$ cat config.mk
export PLATFORM = ihp-sg13g2
export DESIGN_NAME = process_scheduler_flat
export DESIGN_NICKNAME = d
export VERILOG_FILES = /design/src/rtl/process_scheduler_pkg.sv /design/src/rtl/process_scheduler_if.sv /design/src/rtl/quantum_counter.sv /design/src/rtl/process_scheduler.sv /design/src/flat_wrapper.sv
export SDC_FILE = /design/constraint.sdc
export NUM_CORES = 1
export LEC_CHECK = 0
export ABC_AREA = 1
export BUFFER_PORTS_ARGS = -buffer_cell sg13g2_buf_2
export CORE_MARGIN = 22
export CORE_UTILIZATION = 25
export DETAILED_ROUTE_END_ITERATION = 12
export MAX_ROUTING_LAYER = Metal4
export PLACE_DENSITY = 0.55
export SLEW_MARGIN = 10
export SYNTH_ARGS = -nofsm -noshare
export SYNTH_HDL_FRONTEND = slang
export SYNTH_SLANG_ARGS = --single-unit
export TNS_END_PERCENT = 20
$ cat constraint.sdc
create_clock -name clk -period 1.3 [get_ports clk]
set_input_delay 0.065 -clock clk [delete_from_list [all_inputs] [get_ports clk]]
set_output_delay 0.065 -clock clk [all_outputs]
set_load 0.02 [all_outputs]
$ cat src/rtl/process_scheduler_pkg.sv
// Shared definitions for the round-robin process scheduler: FSM state
// encoding, the OS process id and the default quantum length.
package zeus_sched_pkg;

  typedef enum logic [1:0] {
    S_OS       = 2'd0,
    S_DISPATCH = 2'd1,
    S_RUN      = 2'd2,
    S_PREEMPT  = 2'd3
  } sched_state_t;

  localparam int PROC_OS     = 0;
  localparam int QUANTUM_DEF = 30;

endpackage

$ cat src/rtl/process_scheduler_if.sv
// Scheduler <-> control unit / preemption manager signal bundle.
interface process_scheduler_if #(
  parameter int NUM_PROC = 2,
  parameter int CNT_W    = 5
);
  localparam int PROC_W = $clog2(NUM_PROC + 1);

  logic                os_dispatch_req;
  logic                instr_retired;
  logic                halt_seen;
  logic [PROC_W-1:0]   jump_prog;
  logic                flag_preempt;
  logic [PROC_W-1:0]   cur_proc;
  logic [CNT_W-1:0]    quantum_left;
  logic [NUM_PROC-1:0] proc_done;
  logic                all_done;

  modport master (
    output os_dispatch_req, instr_retired, halt_seen,
    input  jump_prog, flag_preempt, cur_proc, quantum_left, proc_done, all_done
  );

  modport slave (
    input  os_dispatch_req, instr_retired, halt_seen,
    output jump_prog, flag_preempt, cur_proc, quantum_left, proc_done, all_done
  );
endinterface

$ cat src/rtl/quantum_counter.sv
// Per-dispatch instruction budget: loads the quantum, counts retirements
// down without underflow, and flags the retirement that empties it.
module quantum_counter #(
  parameter int CNT_W   = 5,
  parameter int QUANTUM = 30
) (
  input  logic             clk,
  input  logic             reset,
  input  logic             load,
  input  logic             dec,
  output logic [CNT_W-1:0] count,
  output logic             expire
);

  // The final retirement is seen while count is still 1, so the FSM can
  // register the preempt on the same edge that count reaches 0.
  assign expire = dec && (count == CNT_W'(1));

  always_ff @(posedge clk) begin
    if (reset) begin
      count <= '0;
    end else if (load) begin
      count <= CNT_W'(QUANTUM);
    end else if (dec && (count != '0)) begin
      count <= count - CNT_W'(1);
    end
  end

endmodule

$ cat src/rtl/process_scheduler.sv
// Round-robin user-process scheduler: picks the next unfinished process,
// meters its quantum and raises a one-cycle return-to-OS pulse.
module process_scheduler
  import zeus_sched_pkg::*;
#(
  parameter int NUM_PROC = 2,
  parameter int QUANTUM  = QUANTUM_DEF,
  parameter int CNT_W    = 5
) (
  input  logic               clk,
  input  logic               reset,
  process_scheduler_if.slave bus
);

  localparam int PROC_W = $clog2(NUM_PROC + 1);

  sched_state_t        state_q, state_d;
  logic [PROC_W-1:0]   jump_q, jump_d;
  logic                flag_q, flag_d;
  logic [PROC_W-1:0]   cur_q, cur_d;
  logic [PROC_W-1:0]   last_q, last_d;
  logic [NUM_PROC-1:0] done_q, done_d;
  logic                all_done_q;

  logic [PROC_W-1:0]   pick;
  logic                pick_found;
  logic                q_load, q_dec, q_expire;
  logic [CNT_W-1:0]    q_count;

  quantum_counter #(
    .CNT_W   (CNT_W),
    .QUANTUM (QUANTUM)
  ) u_quantum (
    .clk    (clk),
    .reset  (reset),
    .load   (q_load),
    .dec    (q_dec),
    .count  (q_count),
    .expire (q_expire)
  );

  // First id after last_q (wrapping) whose done bit is still clear.
  always_comb begin
    pick       = PROC_W'(PROC_OS);
    pick_found = 1'b0;
    for (int i = 0; i < NUM_PROC; i++) begin
      automatic int cand = (int'(last_q) + i) % NUM_PROC;
      if (!pick_found && ((done_q & (NUM_PROC'(1) << cand)) == '0)) begin
        pick_found = 1'b1;
        pick       = PROC_W'(cand + 1);
      end
    end
  end

  // NOTE: every signal written here gets its default first, so no path can
  // leave a value unassigned and infer a latch.
  always_comb begin
    state_d = state_q;
    jump_d  = '0;
    flag_d  = 1'b0;
    cur_d   = cur_q;
    last_d  = last_q;
    done_d  = done_q;
    q_load  = 1'b0;
    q_dec   = 1'b0;

    case (state_q)
      S_OS: begin
        cur_d = PROC_W'(PROC_OS);
        if (bus.os_dispatch_req && !all_done_q && pick_found) begin
          state_d = S_DISPATCH;
          jump_d  = pick;
          cur_d   = pick;
          q_load  = 1'b1;
        end
      end
      S_DISPATCH: begin
        state_d = S_RUN;
      end
      S_RUN: begin
        q_dec = bus.instr_retired;
        // HALT wins over a coinciding expiry; both lead to one preempt.
        if (bus.halt_seen) begin
          done_d  = done_q | (NUM_PROC'(1) << (cur_q - PROC_W'(1)));
          state_d = S_PREEMPT;
          flag_d  = 1'b1;
        end else if (q_expire) begin
          state_d = S_PREEMPT;
          flag_d  = 1'b1;
        end
      end
      S_PREEMPT: begin
        last_d  = cur_q;
        state_d = S_OS;
        cur_d   = PROC_W'(PROC_OS);
      end
    endcase
  end

  // NOTE: sequential state uses non-blocking assignments so every register
  // samples the pre-edge values, independent of statement order.
  always_ff @(posedge clk) begin
    if (reset) begin
      state_q    <= S_OS;
      jump_q     <= '0;
      flag_q     <= 1'b0;
      cur_q      <= '0;
      last_q     <= PROC_W'(NUM_PROC);
      done_q     <= '0;
      all_done_q <= 1'b0;
    end else begin
      state_q    <= state_d;
      jump_q     <= jump_d;
      flag_q     <= flag_d;
      cur_q      <= cur_d;
      last_q     <= last_d;
      done_q     <= done_d;
      all_done_q <= &done_q;
    end
  end

  assign bus.jump_prog    = jump_q;
  assign bus.flag_preempt = flag_q;
  assign bus.cur_proc     = cur_q;
  assign bus.quantum_left = q_count;
  assign bus.proc_done    = done_q;
  assign bus.all_done     = all_done_q;

endmodule
$ cat src/flat_wrapper.sv
// flat-port wrapper written by rule: the top's interface ports become plain ports
module process_scheduler_flat import zeus_sched_pkg::*;
#(
  parameter int NUM_PROC = 2,
  parameter int QUANTUM  = QUANTUM_DEF,
  parameter int CNT_W    = 5
)
  (clk, reset, bus_os_dispatch_req, bus_instr_retired, bus_halt_seen, bus_jump_prog, bus_flag_preempt, bus_cur_proc, bus_quantum_left, bus_proc_done, bus_all_done);
  process_scheduler_if #(.NUM_PROC(NUM_PROC), .CNT_W(CNT_W)) bus_i ();
  input  logic clk;
  input  logic reset;
  input wire logic [$bits(bus_i.os_dispatch_req)-1:0] bus_os_dispatch_req;
  input wire logic [$bits(bus_i.instr_retired)-1:0] bus_instr_retired;
  input wire logic [$bits(bus_i.halt_seen)-1:0] bus_halt_seen;
  output wire logic [$bits(bus_i.jump_prog)-1:0] bus_jump_prog;
  output wire logic [$bits(bus_i.flag_preempt)-1:0] bus_flag_preempt;
  output wire logic [$bits(bus_i.cur_proc)-1:0] bus_cur_proc;
  output wire logic [$bits(bus_i.quantum_left)-1:0] bus_quantum_left;
  output wire logic [$bits(bus_i.proc_done)-1:0] bus_proc_done;
  output wire logic [$bits(bus_i.all_done)-1:0] bus_all_done;
  assign bus_i.os_dispatch_req = bus_os_dispatch_req;
  assign bus_i.instr_retired = bus_instr_retired;
  assign bus_i.halt_seen = bus_halt_seen;
  assign bus_jump_prog = bus_i.jump_prog;
  assign bus_flag_preempt = bus_i.flag_preempt;
  assign bus_cur_proc = bus_i.cur_proc;
  assign bus_quantum_left = bus_i.quantum_left;
  assign bus_proc_done = bus_i.proc_done;
  assign bus_all_done = bus_i.all_done;
  process_scheduler #(.NUM_PROC(NUM_PROC), .QUANTUM(QUANTUM), .CNT_W(CNT_W)) u_core (.clk(clk), .reset(reset), .bus(bus_i));
endmodule
==> summary by stage, run 1 <==
Critical path
The endpoint identified for the worst register-to-register timing path is u_core.u_quantum.count[1]. STA classifies the critical path startpoint as a flip-flop. The reg2reg setup slack is 0.36 ns. By startpoint and endpoint, the worst setup path is classified as reg2reg. The endpoint arrival time on the critical path is approximately 1.0 ns.

In this design, the stage delay of the slowest critical-path cell is 0.23 ns. The length in cells of the worst reg-to-reg path is 7. Data on the critical path is required at its endpoint by approximately 1.4 ns. The count of buffering cells on the critical path with inverters included is 0. The kind of cell with the highest combined delay along the critical path is simple AND/OR/NAND/NOR gates. The origin of the critical flop-to-flop path is u_core.u_quantum.count[0]. Walking the worst path, the cells encountered are nor2_2 -> nand4_1 -> nand2_2 -> nand2_2 -> nor2b_1 -> nor2_1 -> nor2b_1. The largest fanout of any net on the critical path is 6. The slowest cell on the critical path is sg13g2_dfrbpq_1.

STA classifies the critical path endpoint as a flip-flop.

Hold path
The worst hold path terminates at u_core.bus.proc_done[1]. The number of stages on the worst hold path is 2. The source of the worst hold timing path is reset.

The path class of the lowest-slack min-delay path is in2reg.

CTS
The number of H-tree branching levels is 2. The later-pin clock latency in the skew report is 0.19 ns. The clock tree from TritonCTS is built.

The cell at the root of the clock tree is sg13g2_buf_4. The number of clock buffers added by TritonCTS is 5. After clock tree synthesis, the clock-pin slew on the worst setup and hold paths is ~0.040 ns. The number of gates resized after CTS is 0. The total of hold buffers inserted after clock tree synthesis is 0. The maximum clock insertion buffer count is 2. CTS saw 16 sinks. The post-CTS repair timing setup buffer count is 0.

Timing
The setup-violating endpoint count in the final report is 0. For the pin with the worst max-slew slack, the measured transition is 0.220 ns. The final count of hold timing violations came to 0. The clock period minus worst slack is 0.941 ns. Setup repair after global routing left no endpoint under its margin. The worst pin sits at a relative slew slack of 91.2%.

The post-route fraction of the period consumed by the critical path is ~72%. Derived from the worst setup path, the maximum achievable clock frequency is 1060 MHz. The total negative setup slack is 0 ns. The max-fanout violation count is 0. The number of pins exceeding their max-slew limit in the final report is 0. The largest clock skew in the final design is 0.00212 ns.

Global routing
The via count of the first global-routing pass is 627. The global-route total usage across every layer is between 3 and 4%. Summed over all layers, the global routing overflow is 0. The largest net degree at the start of global routing is 8. The first global-routing pass estimated roughly 3800 um of wire.

The number of antenna violations at the first check in global routing is 0.

Route
In this run, the number of DRC markers left after iteration 0 of detailed routing was 32. The wire length on Metal3 is around 920 um. Dividing the detail-routed wire length by the instance count gives 19.6 um.

The routed design has 2450 um of wire. The total iterations of the first detailed-routing run is 4. The detailed-route vias per instance is about 5.0. The Metal4 wire length is 13 um. In the routed design, unresolved DRC markers number 0.

Once detail routing completed, the nets flagged for antenna violations numbered 0. For this block, wires on Metal2 add up to 1510 um. Summing over every cut layer, the via total after detailed routing is 620.

Synthesis
In the synthesized netlist, the cells that appear most often are sg13g2_dfrbpq_1 (16), sg13g2_inv_1 (13), sg13g2_nand2_1 (10). The count of synthesis-stage warnings from yosys is 1. Yosys instantiated no cell more often than sg13g2_dfrbpq_1. The biggest area contributor in the post-synthesis netlist is sg13g2_dfrbpq_1.

The netlist uses 20 different library cells. After synthesis, the largest area contributor takes up between 50% and 60% of total cell area. Synthesis inferred 16 register bits.

The post-synthesis instance total is 88. The most used flip-flop cell after synthesis is sg13g2_dfrbpq_1. By area the synthesized netlist is led by sg13g2_dfrbpq_1 (56%), sg13g2_nand2_1 (5.2%), sg13g2_nand3_1 (5.2%). The post-synthesis instance area is 1400 um^2. The portion of the post-synthesis area used by sequential elements is between 50% and 60%.

A synthesized cell averages about 16 um^2.

Die
For this configuration, the core starts out at a cell density of a little over a quarter. The die width is 119 um. The initialized floorplan defines 19 standard-cell rows. The number of well taps is 0. The y dimension of the die is 119 um. The area inside the core boundary is ~5300 um^2. The die covers 14100 um^2.

The number of top-level pins is 18.

Pwr
In this run the static leakage power is 229 nW. Dividing total power by cell area gives a power density of 627 nW/um^2. The worst-case IR drop observed on VDD is 3400 uV.

Placement
At the end of routability-driven placement, the weighted congestion stood at 0.578. Once placement finished, the instance area stood at 1660 um^2. The estimated wirelength of the detail-placed design is 2020 um. The number of buffers inserted by port buffering is 17.

Finish
The post-route core utilization is 32.5%. The area used by sequential logic in the layout is between 700 and 800 um^2. The number of diodes added for antenna fixing is 0.

The synthesis-to-layout area growth is 24.0%. In the final layout, the share of cells above drive strength 1 is 22.4%. The filler cell count in the final layout is about 370.

The net total in the final layout is 132. The finished cells cover 1730 um^2. The multi-input combinational cells in the finished layout cover a total of 537 um^2.

Job
Across the run, the number of max-cap violations was 0.

Outcome
The run finished with clean final reports.
## layer usage
layer	vias up	track usage (%)	share of wire [%]
Metal5	-	-	0
Metal4	0	0	0.53
Metal3	4	3.49	38
Metal2	260	7.66	62
Metal1	356	-	-
## cells in the final DEF (no fill, tap or decap), drive strengths merged
| cell | n |
|---|---|
| a21oi | 7 |
| a21o | 2 |
| xor2 | 1 |
| nand4 | 1 |
| inv | 13 |
| nor2 | 10 |
| dfrbpq | 16 |
| nor2b | 7 |
| xnor2 | 2 |
| nand3 | 8 |
| nor3 | 3 |
| nand2 | 13 |
| buf | 22 |
| tiehi | 16 |
| nor4 | 1 |
| nand3b | 1 |
| nand2b | 1 |
| o21ai | 1 |
## power breakdown
group / switching [mW] / internal [mW]
sequential: 0.0190 / 0.703
combinational: 0.0680 / 0.0489
clock: 0.108 / 0.141
## logic make-up after synthesis
family                 after synthesis  synth area share (%)
AO/OA/AOI/OAI                       10                  7.00
AND/OR/NAND/NOR                     45                  28.3
flip-flops                          16                  56.0
XOR/XNOR                             3                  3.11
buffers and inverters               13                  5.06
other                                1                 0.519
## layout make-up
| cell class | count | area share, % |
|---|---|---|
| multi-input combinational | 58 | 31.0 |
| inverter | 13 | 4.08 |
| tie | 16 | 6.69 |
| clock buffer | 5 | 4.18 |
| timing repair buffer | 17 | 8.89 |
| sequential | 16 | 45.2 |
## worst max-delay path by stage
| stage | start | endpoint | slack (ns) | cells after the start |
|---|---|---|---|---|
| after detailed placement | u_core.u_quantum.count[0] | u_core.u_quantum.count[1] | 0.36 | 7 |
| after CTS | u_core.u_quantum.count[0] | u_core.u_quantum.count[1] | 0.35 | 7 |
| after global placement | u_core.u_quantum.count[0] | u_core.u_quantum.count[1] | 0.37 | 7 |
| final | u_core.u_quantum.count[0] | u_core.u_quantum.count[1] | 0.36 | 7 |
| after floorplan | u_core.u_quantum.count[0] | u_core.u_quantum.count[1] | 0.41 | 7 |
| after global routing | u_core.u_quantum.count[0] | u_core.u_quantum.count[1] | 0.22 | 7 |
## registers in the layout, summed over array words and instances (netlist names)
register / count
u_core.u_quantum.count: 5
u_core.last_q: 1
u_core.bus.jump_prog: 2
u_core.bus.cur_proc: 2
u_core.bus.all_done: 1
u_core.bus.proc_done: 2
u_core.state_q: 2
u_core.bus.flag_preempt: 1
## stage by stage
| stage | std cells | worst slack, ns | power, mW | hold WS, ns |
|---|---|---|---|---|
| 5_1_grt | 125 | 0.219 | 1.13 | 0.0515 |
| 4_1_cts | 125 | 0.346 | 1.10 | 0.0532 |
| 2_1_floorplan | 103 | 0.410 | 0.807 | 0.118 |
| 6_report | 125 | 0.359 | 1.09 | 0.0481 |
| 3_3_place_gp | 120 | 0.369 | 0.847 | 0.247 |
| 3_5_place_dp | 120 | 0.355 | 0.848 | 0.251 |
(Power assumes the default switching activity.)
==> run 2, diff against run 1 <==
- PLACE_DENSITY: 0.55 -> 0.56
- clock period: 1.3 -> 0.8 ns (I/O delays scaled with it)
==> summary by stage, run 2 (synthesis gave the netlist of run 1 again) <==
Pwr
The cell leakage power is around 220 nW. The clock network is responsible for 23.6% of the overall power. The areal power density over the cells is just over 900 nW/um^2. The worst IR drop on VDD is 4120 uV.

Cell internal power was estimated by the tool at approximately 1.5 mW. Summed over all nets, the switching power comes to around 0.35 mW. The share of total power in sequential cells is 62.2%. In this run switching power makes up about a fifth of total power. Combinational logic burns roughly 14% of the power.

Route
The total wire length is 2770 um. The detailed-route vias per instance is 4.58. The total iterations of the first detailed-routing run is 4. Dividing the detail-routed wire length by the instance count gives 17.7 um. The detailed router finished its first iteration with 28 violations. The via count is around 700.

The final antenna-violating net count is 0. The final routed DRC violation total is 0.

Die
The die width is around 120 um. For this configuration, the core starts out at a cell density of 26.2%. The number of placement rows is 19. The number of top-level pins is 18. The y dimension of the die is 119 um.

The number of well taps is 0. The overall die area is 14100 um^2. The total area inside the core boundary comes to 5340 um^2.

Placement
In this run the tool buffered the top-level ports with 17 buffer cells. The cell total after placement is 146. The routability-driven placement congestion ratio is 0.568. The estimated wirelength of the detail-placed design is 2140 um. The post-placement cell area is between 1500 and 2000 um^2.

CTS
After clock tree synthesis, the clock-pin slew on the worst setup and hold paths is 0.04 ns. The maximum clock insertion buffer count is 2. Buffers inserted to repair hold after CTS numbered 0. The TritonCTS buffer count is 5. TritonCTS built the clock tree. Clock tree synthesis selected as its root buffer the cell sg13g2_buf_4. The later-pin clock latency in the skew report is 0.18 ns. For this design, the sink count on the clock tree is 16. The number of H-tree branching levels is 2.

Timing
The worst setup margin is -0.0537 ns. The worst max-slew margin expressed relative to the limit is between 90% and 100%. Subtracting the final worst setup slack from the clock period gives 0.854 ns. Setup violations remaining at the end of the flow were counted as 8. Setup repair after global routing could not meet its margin everywhere.

After layout, the worst path uses 107% of the clock period. The max-fanout violation count is 0. The slew at the pin closest to its max-slew limit is 0.197 ns. The number of pins exceeding their max-slew limit in the final report is 0. The largest clock skew in the final design is 0.00464 ns.

The final count of hold timing violations is 0. Timing would allow up to 1170 MHz. The total negative setup slack is -0.263 ns.

Finish
The final layout contains 161 nets. The synthesis-to-layout area growth is 44.0%. The combined area of the multi-input logic cells is 562 um^2. The register with the most flip-flops is u_core.u_quantum.count.

The number of diodes added for antenna fixing is 0. The library cell used most frequently in the layout, excluding fill and tap cells, is sg13g2_buf_1. The finished cells cover 2010 um^2. The share of post-route cells with drive strength above 1 is 25.6%. The register with the most flip-flops in the layout has 5 of them. Leaving out fill and tap cells, the most frequent cells in the layout are sg13g2_buf_1 (29), sg13g2_buf_2 (18), sg13g2_tiehi (16), sg13g2_dfrbpq_1 (12), sg13g2_inv_1 (11). The filler cell count in the final layout is 350. For this run, the number of standard cells in the final layout without fillers is 156. The sequential cells in the finished layout cover a total of just under 800 um^2.

Outcome
The run finished, with violations left. The final reports fail on negative setup slack.

Critical path
Of all nets on the critical path, the largest fanout is 4. The worst setup path is launched from a flip-flop. The critical path data required time is ~0.86 ns. The critical path is of the reg2reg type. The sort of element at the end of the critical path is a flip-flop. Data arrives at the worst endpoint at between 0.9 and 1 ns.

Job
The reported max-cap violation count is 0.

Global routing
Across every metal layer, demand over resource in global routing totals 4.22%. Entering global routing, the biggest net connects 8 pins. The number of antenna violations at the first check in global routing is 0. The via count of the first global-routing pass was 765.

Global routing finished with a remaining overflow of 0. The first global-routing pass estimated 4490 um of wire.

Hold path
The path class of the lowest-slack min-delay path is in2reg.
==> run 2: changes by cell type in the layout (fill, tap and decap cells not counted), moves of 2 or more <==
| cell | delta |
|---|---|
| sg13g2_dfrbpq_1 | -4 |
| sg13g2_buf_1 | +29 |
| sg13g2_inv_1 | -2 |
| sg13g2_inv_2 | +2 |
| sg13g2_dfrbpq_2 | +4 |
==> run 2: power groups by stage <==
stage | Combinational, mW | Clock (mW) | Sequential [mW]
2_1_floorplan | 0.115 | 0 | 1.20
3_3_place_gp | 0.246 | 0 | 1.17
3_5_place_dp | 0.246 | 0 | 1.18
4_1_cts | 0.263 | 0.459 | 1.17
5_1_grt | 0.297 | 0.490 | 1.17
6_report | 0.267 | 0.443 | 1.17
==> run 2: area by class of cell <==
type / count / area share (%)
flip-flops and latches: 16 / 39.3
clock buffers: 7 / 4.32
repair buffers: 46 / 19.0
tie cells: 16 / 5.77
inverters: 13 / 3.69
multi-input cells: 58 / 27.9
==> run 2: worst paths after layout <==
path	startpoint	to	slack (ns)	cells after the start
worst max register to register	u_core.u_quantum.count[0]	u_core.u_quantum.count[3]	-0.05	6
worst max-delay path	u_core.u_quantum.count[0]	u_core.u_quantum.count[3]	-0.05	6
worst min-delay path	reset	u_core.bus.proc_done[0]	0.02	2
worst min register to register	u_core.last_q[0]	u_core.last_q[0]	0.30	2
==> run 2: critical path: stages (launching register included) <==
cell and delay [ns]:
sg13g2_dfrbpq_2 0.21, sg13g2_buf_8 0.08, sg13g2_nor3_2 0.11, sg13g2_nand3_1 0.12, sg13g2_nor2_1 0.08, sg13g2_nor2_1 0.04
sg13g2_a21oi_1 0.08
==> run 2: what timing repair did <==
action	in CTS	in global routing
setup endpoints to repair	11	11
resized for setup	7	2
setup buffers	3	0
pin swaps	3	1
==> run 2: stage by stage <==
step | worst slack [ns] | hold slack [ns] | utilization (%) | power [mW]
floorplan | -0.0569 | 0.0927 | - | 1.31
global placement | -0.0549 | 0.220 | 34.7 | 1.42
detailed placement | -0.0645 | 0.220 | 34.7 | 1.42
CTS | -0.0256 | 0.0217 | 37.5 | 1.89
global route | -0.138 | 0.0224 | 37.7 | 1.96
finish | -0.0537 | 0.0231 | 37.7 | 1.88
==> run 2: routing by layer <==
layer | wire [um] | track usage [%]
Metal4 | 60 | 0.136
Metal2 | 1740 | 8.51
Metal3 | 966 | 4.08
Metal5 | 0 | -
==> run 3, diff against run 2 <==
- RECOVER_POWER: default -> 100
==> summary by stage, run 3 (synthesis gave the netlist of run 1 again) <==
Outcome
The flow ran to the end, but the final reports show violations. The checks that failed: negative setup slack.

Finish
In the layout the commonest cells are sg13g2_buf_1 (37), sg13g2_tiehi (16), sg13g2_dfrbpq_1 (12), sg13g2_inv_1 (11). The filler cell count in the final layout is 353. The area growth from synthesis to layout is 42.9%.

The repair_antennas step left the layout with diodes totalling 0. The register with the most flip-flops is u_core.u_quantum.count. Once layout is done, the placed cells without fillers occupy between 1500 and 2000 um^2. Cells with a size suffix above 1 make up just over 20% of the layout.

The register with the most flip-flops in the layout has 5 of them. Leaving out fill and tap cells, the most frequent cell in the layout is sg13g2_buf_1. The net total in the final layout is between 150 and 200.

Route
The violation count after the first detailed-routing iteration is 27. The total wire length is 2760 um. The first TritonRoute pass finished after 4 iterations.

The via count is 712. The wire length on Metal3 is 965 um. The final routed wire length divided by cell count is approximately 18 um.

After detailed routing, the number of vias per cell comes to 4.56. The final antenna-violating net count is 0. The Metal4 wire length is 60 um.

The total routed wire length on the Metal2 layer is 1740 um. The final routed DRC violation total is 0.

CTS
For this design, the CTS-stage hold fixing added 0 buffers. At the later pin of the worst-skew pair, clock insertion delay measures between 0.15 and 0.2 ns. Buffers inserted during clock tree synthesis total 5. The clock tree from TritonCTS is built. The count of clock tree sinks is 16.

The clock passes through at most 2 buffers. The clock slew at the register clock pins of the worst setup and hold paths is 0.04 ns. The cell sitting at the root of the clock tree is a sg13g2_buf_4. The H-tree was split into 2 levels.

Die
The starting density of the core is 26.2%. From bottom edge to top edge, the die measures 119 um. The die covers 14100 um^2. The die width is between 100 and 150 um. Tap insertion was completed with 0 tapcells. The area inside the core boundary is 5340 um^2. The number of top-level pins is 18. After floorplanning, the core was divided into 19 placement rows.

Timing
The post-route fraction of the period consumed by the critical path is 107%. For the pin with the worst max-slew slack, the measured transition is 0.197 ns. The clock period minus worst slack is ~0.85 ns.

The number of pins exceeding their max-slew limit in the final report was 0. The final count of hold timing violations came to 0. The worst setup margin is -0.0537 ns. For the final database, setup skew stands at 0.00463 ns.

The maximum operating frequency is about 1200 MHz. The max-fanout violation count is 0. The worst pin sits at a relative slew slack of 92.1%. Setup repair after global routing could not meet its margin everywhere. Setup violations remaining at the end of the flow were counted as 8.

Pwr
The areal power density over the cells is 938 nW/um^2. The design internal power is 1.52 mW. IR analysis of the VDD net gives a maximum drop of 4130 uV. The clock network accounts for 23.6% of the total power. The switching power is 0.353 mW. In this run the static leakage power is 216 nW. Of the total power, registers draw 62.3%. The combinational share of power is 14.0%.

Total power for the finished layout comes to roughly 1.9 mW. Net switching is 18.8% of the power.

Critical path
At the worst endpoint, the required time is roughly 0.86 ns. In this run the register-to-register setup slack is -0.05 ns. The endpoint arrival time on the critical path is 0.91 ns. The sort of element at the end of the critical path is a flip-flop.

The largest fanout of any net on the critical path is 4. The category of the critical setup timing path is reg2reg. The startpoint class of the critical path is a flip-flop.

Placement
Timing analysis after detailed placement gives a worst setup slack of -0.0645 ns. The wire-length estimate of the detail-placed layout is ~2100 um. The post-placement cell area is 1860 um^2. The number of buffers inserted by port buffering is 17. The routability-driven placement congestion ratio is 0.568.

Global routing
The number of antenna violations at the first check in global routing is 0. Summed over all layers, the global routing overflow is 0. The via count of the first global-routing pass is between 700 and 800. The global-route total usage across every layer is 4.22%. The first global-routing pass estimated 4490 um of wire. The largest net degree at the start of global routing is 8.

Job
The reported max-cap violation count is 0.

Hold path
The min-delay analysis places its worst path in the category in2reg.
## run 3: cell types whose count changed in the layout (fill, tap and decap cells not counted)
cell          before  now
sg13g2_buf_1      29   37
sg13g2_buf_2      18   10
## run 3: final timing paths
check,startpoint,endpoint,cells past startpoint
worst max-delay path,u_core.u_quantum.count[0],u_core.u_quantum.count[3],6
worst min-delay path,reset,u_core.bus.proc_done[0],2
worst max register to register,u_core.u_quantum.count[0],u_core.u_quantum.count[3],6
worst min register to register,u_core.last_q[0],u_core.last_q[0],2
## run 3: layout make-up
class | count | area, um^2 | share of cell area, %
Sequential cell | 16 | 791 | 39.6
Timing Repair Buffer | 46 | 368 | 18.4
Inverter | 13 | 74.4 | 3.72
Multi-Input combinational cell | 58 | 562 | 28.1
Tie cell | 16 | 116 | 5.81
Clock buffer | 7 | 87.1 | 4.36
## run 3: through the flow
stage	utilization [%]	setup TNS [ns]	hold WS, ns	instances
6_report	37.4	-0.260	0.0234	156
5_1_grt	37.4	-0.934	0.0224	156
4_1_cts	37.5	-0.109	0.0217	156
3_5_place_dp	34.7	-0.210	0.220	146
3_3_place_gp	34.7	-0.190	0.220	146
2_1_floorplan	-	-0.129	0.0927	103
## run 3: layer usage
metal / track usage (%) / part of all wire (%)
Metal2: 8.51 / 63
Metal3: 4.08 / 35
Metal4: 0.136 / 2.2
Metal5: - / 0
## run 3: critical path, stage by stage (launching register included)
cell and delay [ns]:
sg13g2_dfrbpq_2 0.21, sg13g2_buf_8 0.08, sg13g2_nor3_2 0.11, sg13g2_nand3_1 0.12, sg13g2_nor2_1 0.08, sg13g2_nor2_1 0.04, sg13g2_a21oi_1 0.08
## run 3: what timing repair did
item / in CTS / in global routing
pin swaps: 3 / 1
setup buffers: 3 / 0
resized for setup: 7 / 2
endpoints found under the hold margin: 0 / 0
endpoints found under the setup margin: 11 / 11
## run 3: power by group through the flow
stage | registers (mW) | clock network [mW] | logic, mW
finish | 1.17 | 0.443 | 0.263
global route | 1.17 | 0.490 | 0.293
CTS | 1.17 | 0.459 | 0.263
detailed placement | 1.18 | 0 | 0.246
global placement | 1.17 | 0 | 0.246
floorplan | 1.20 | 0 | 0.115
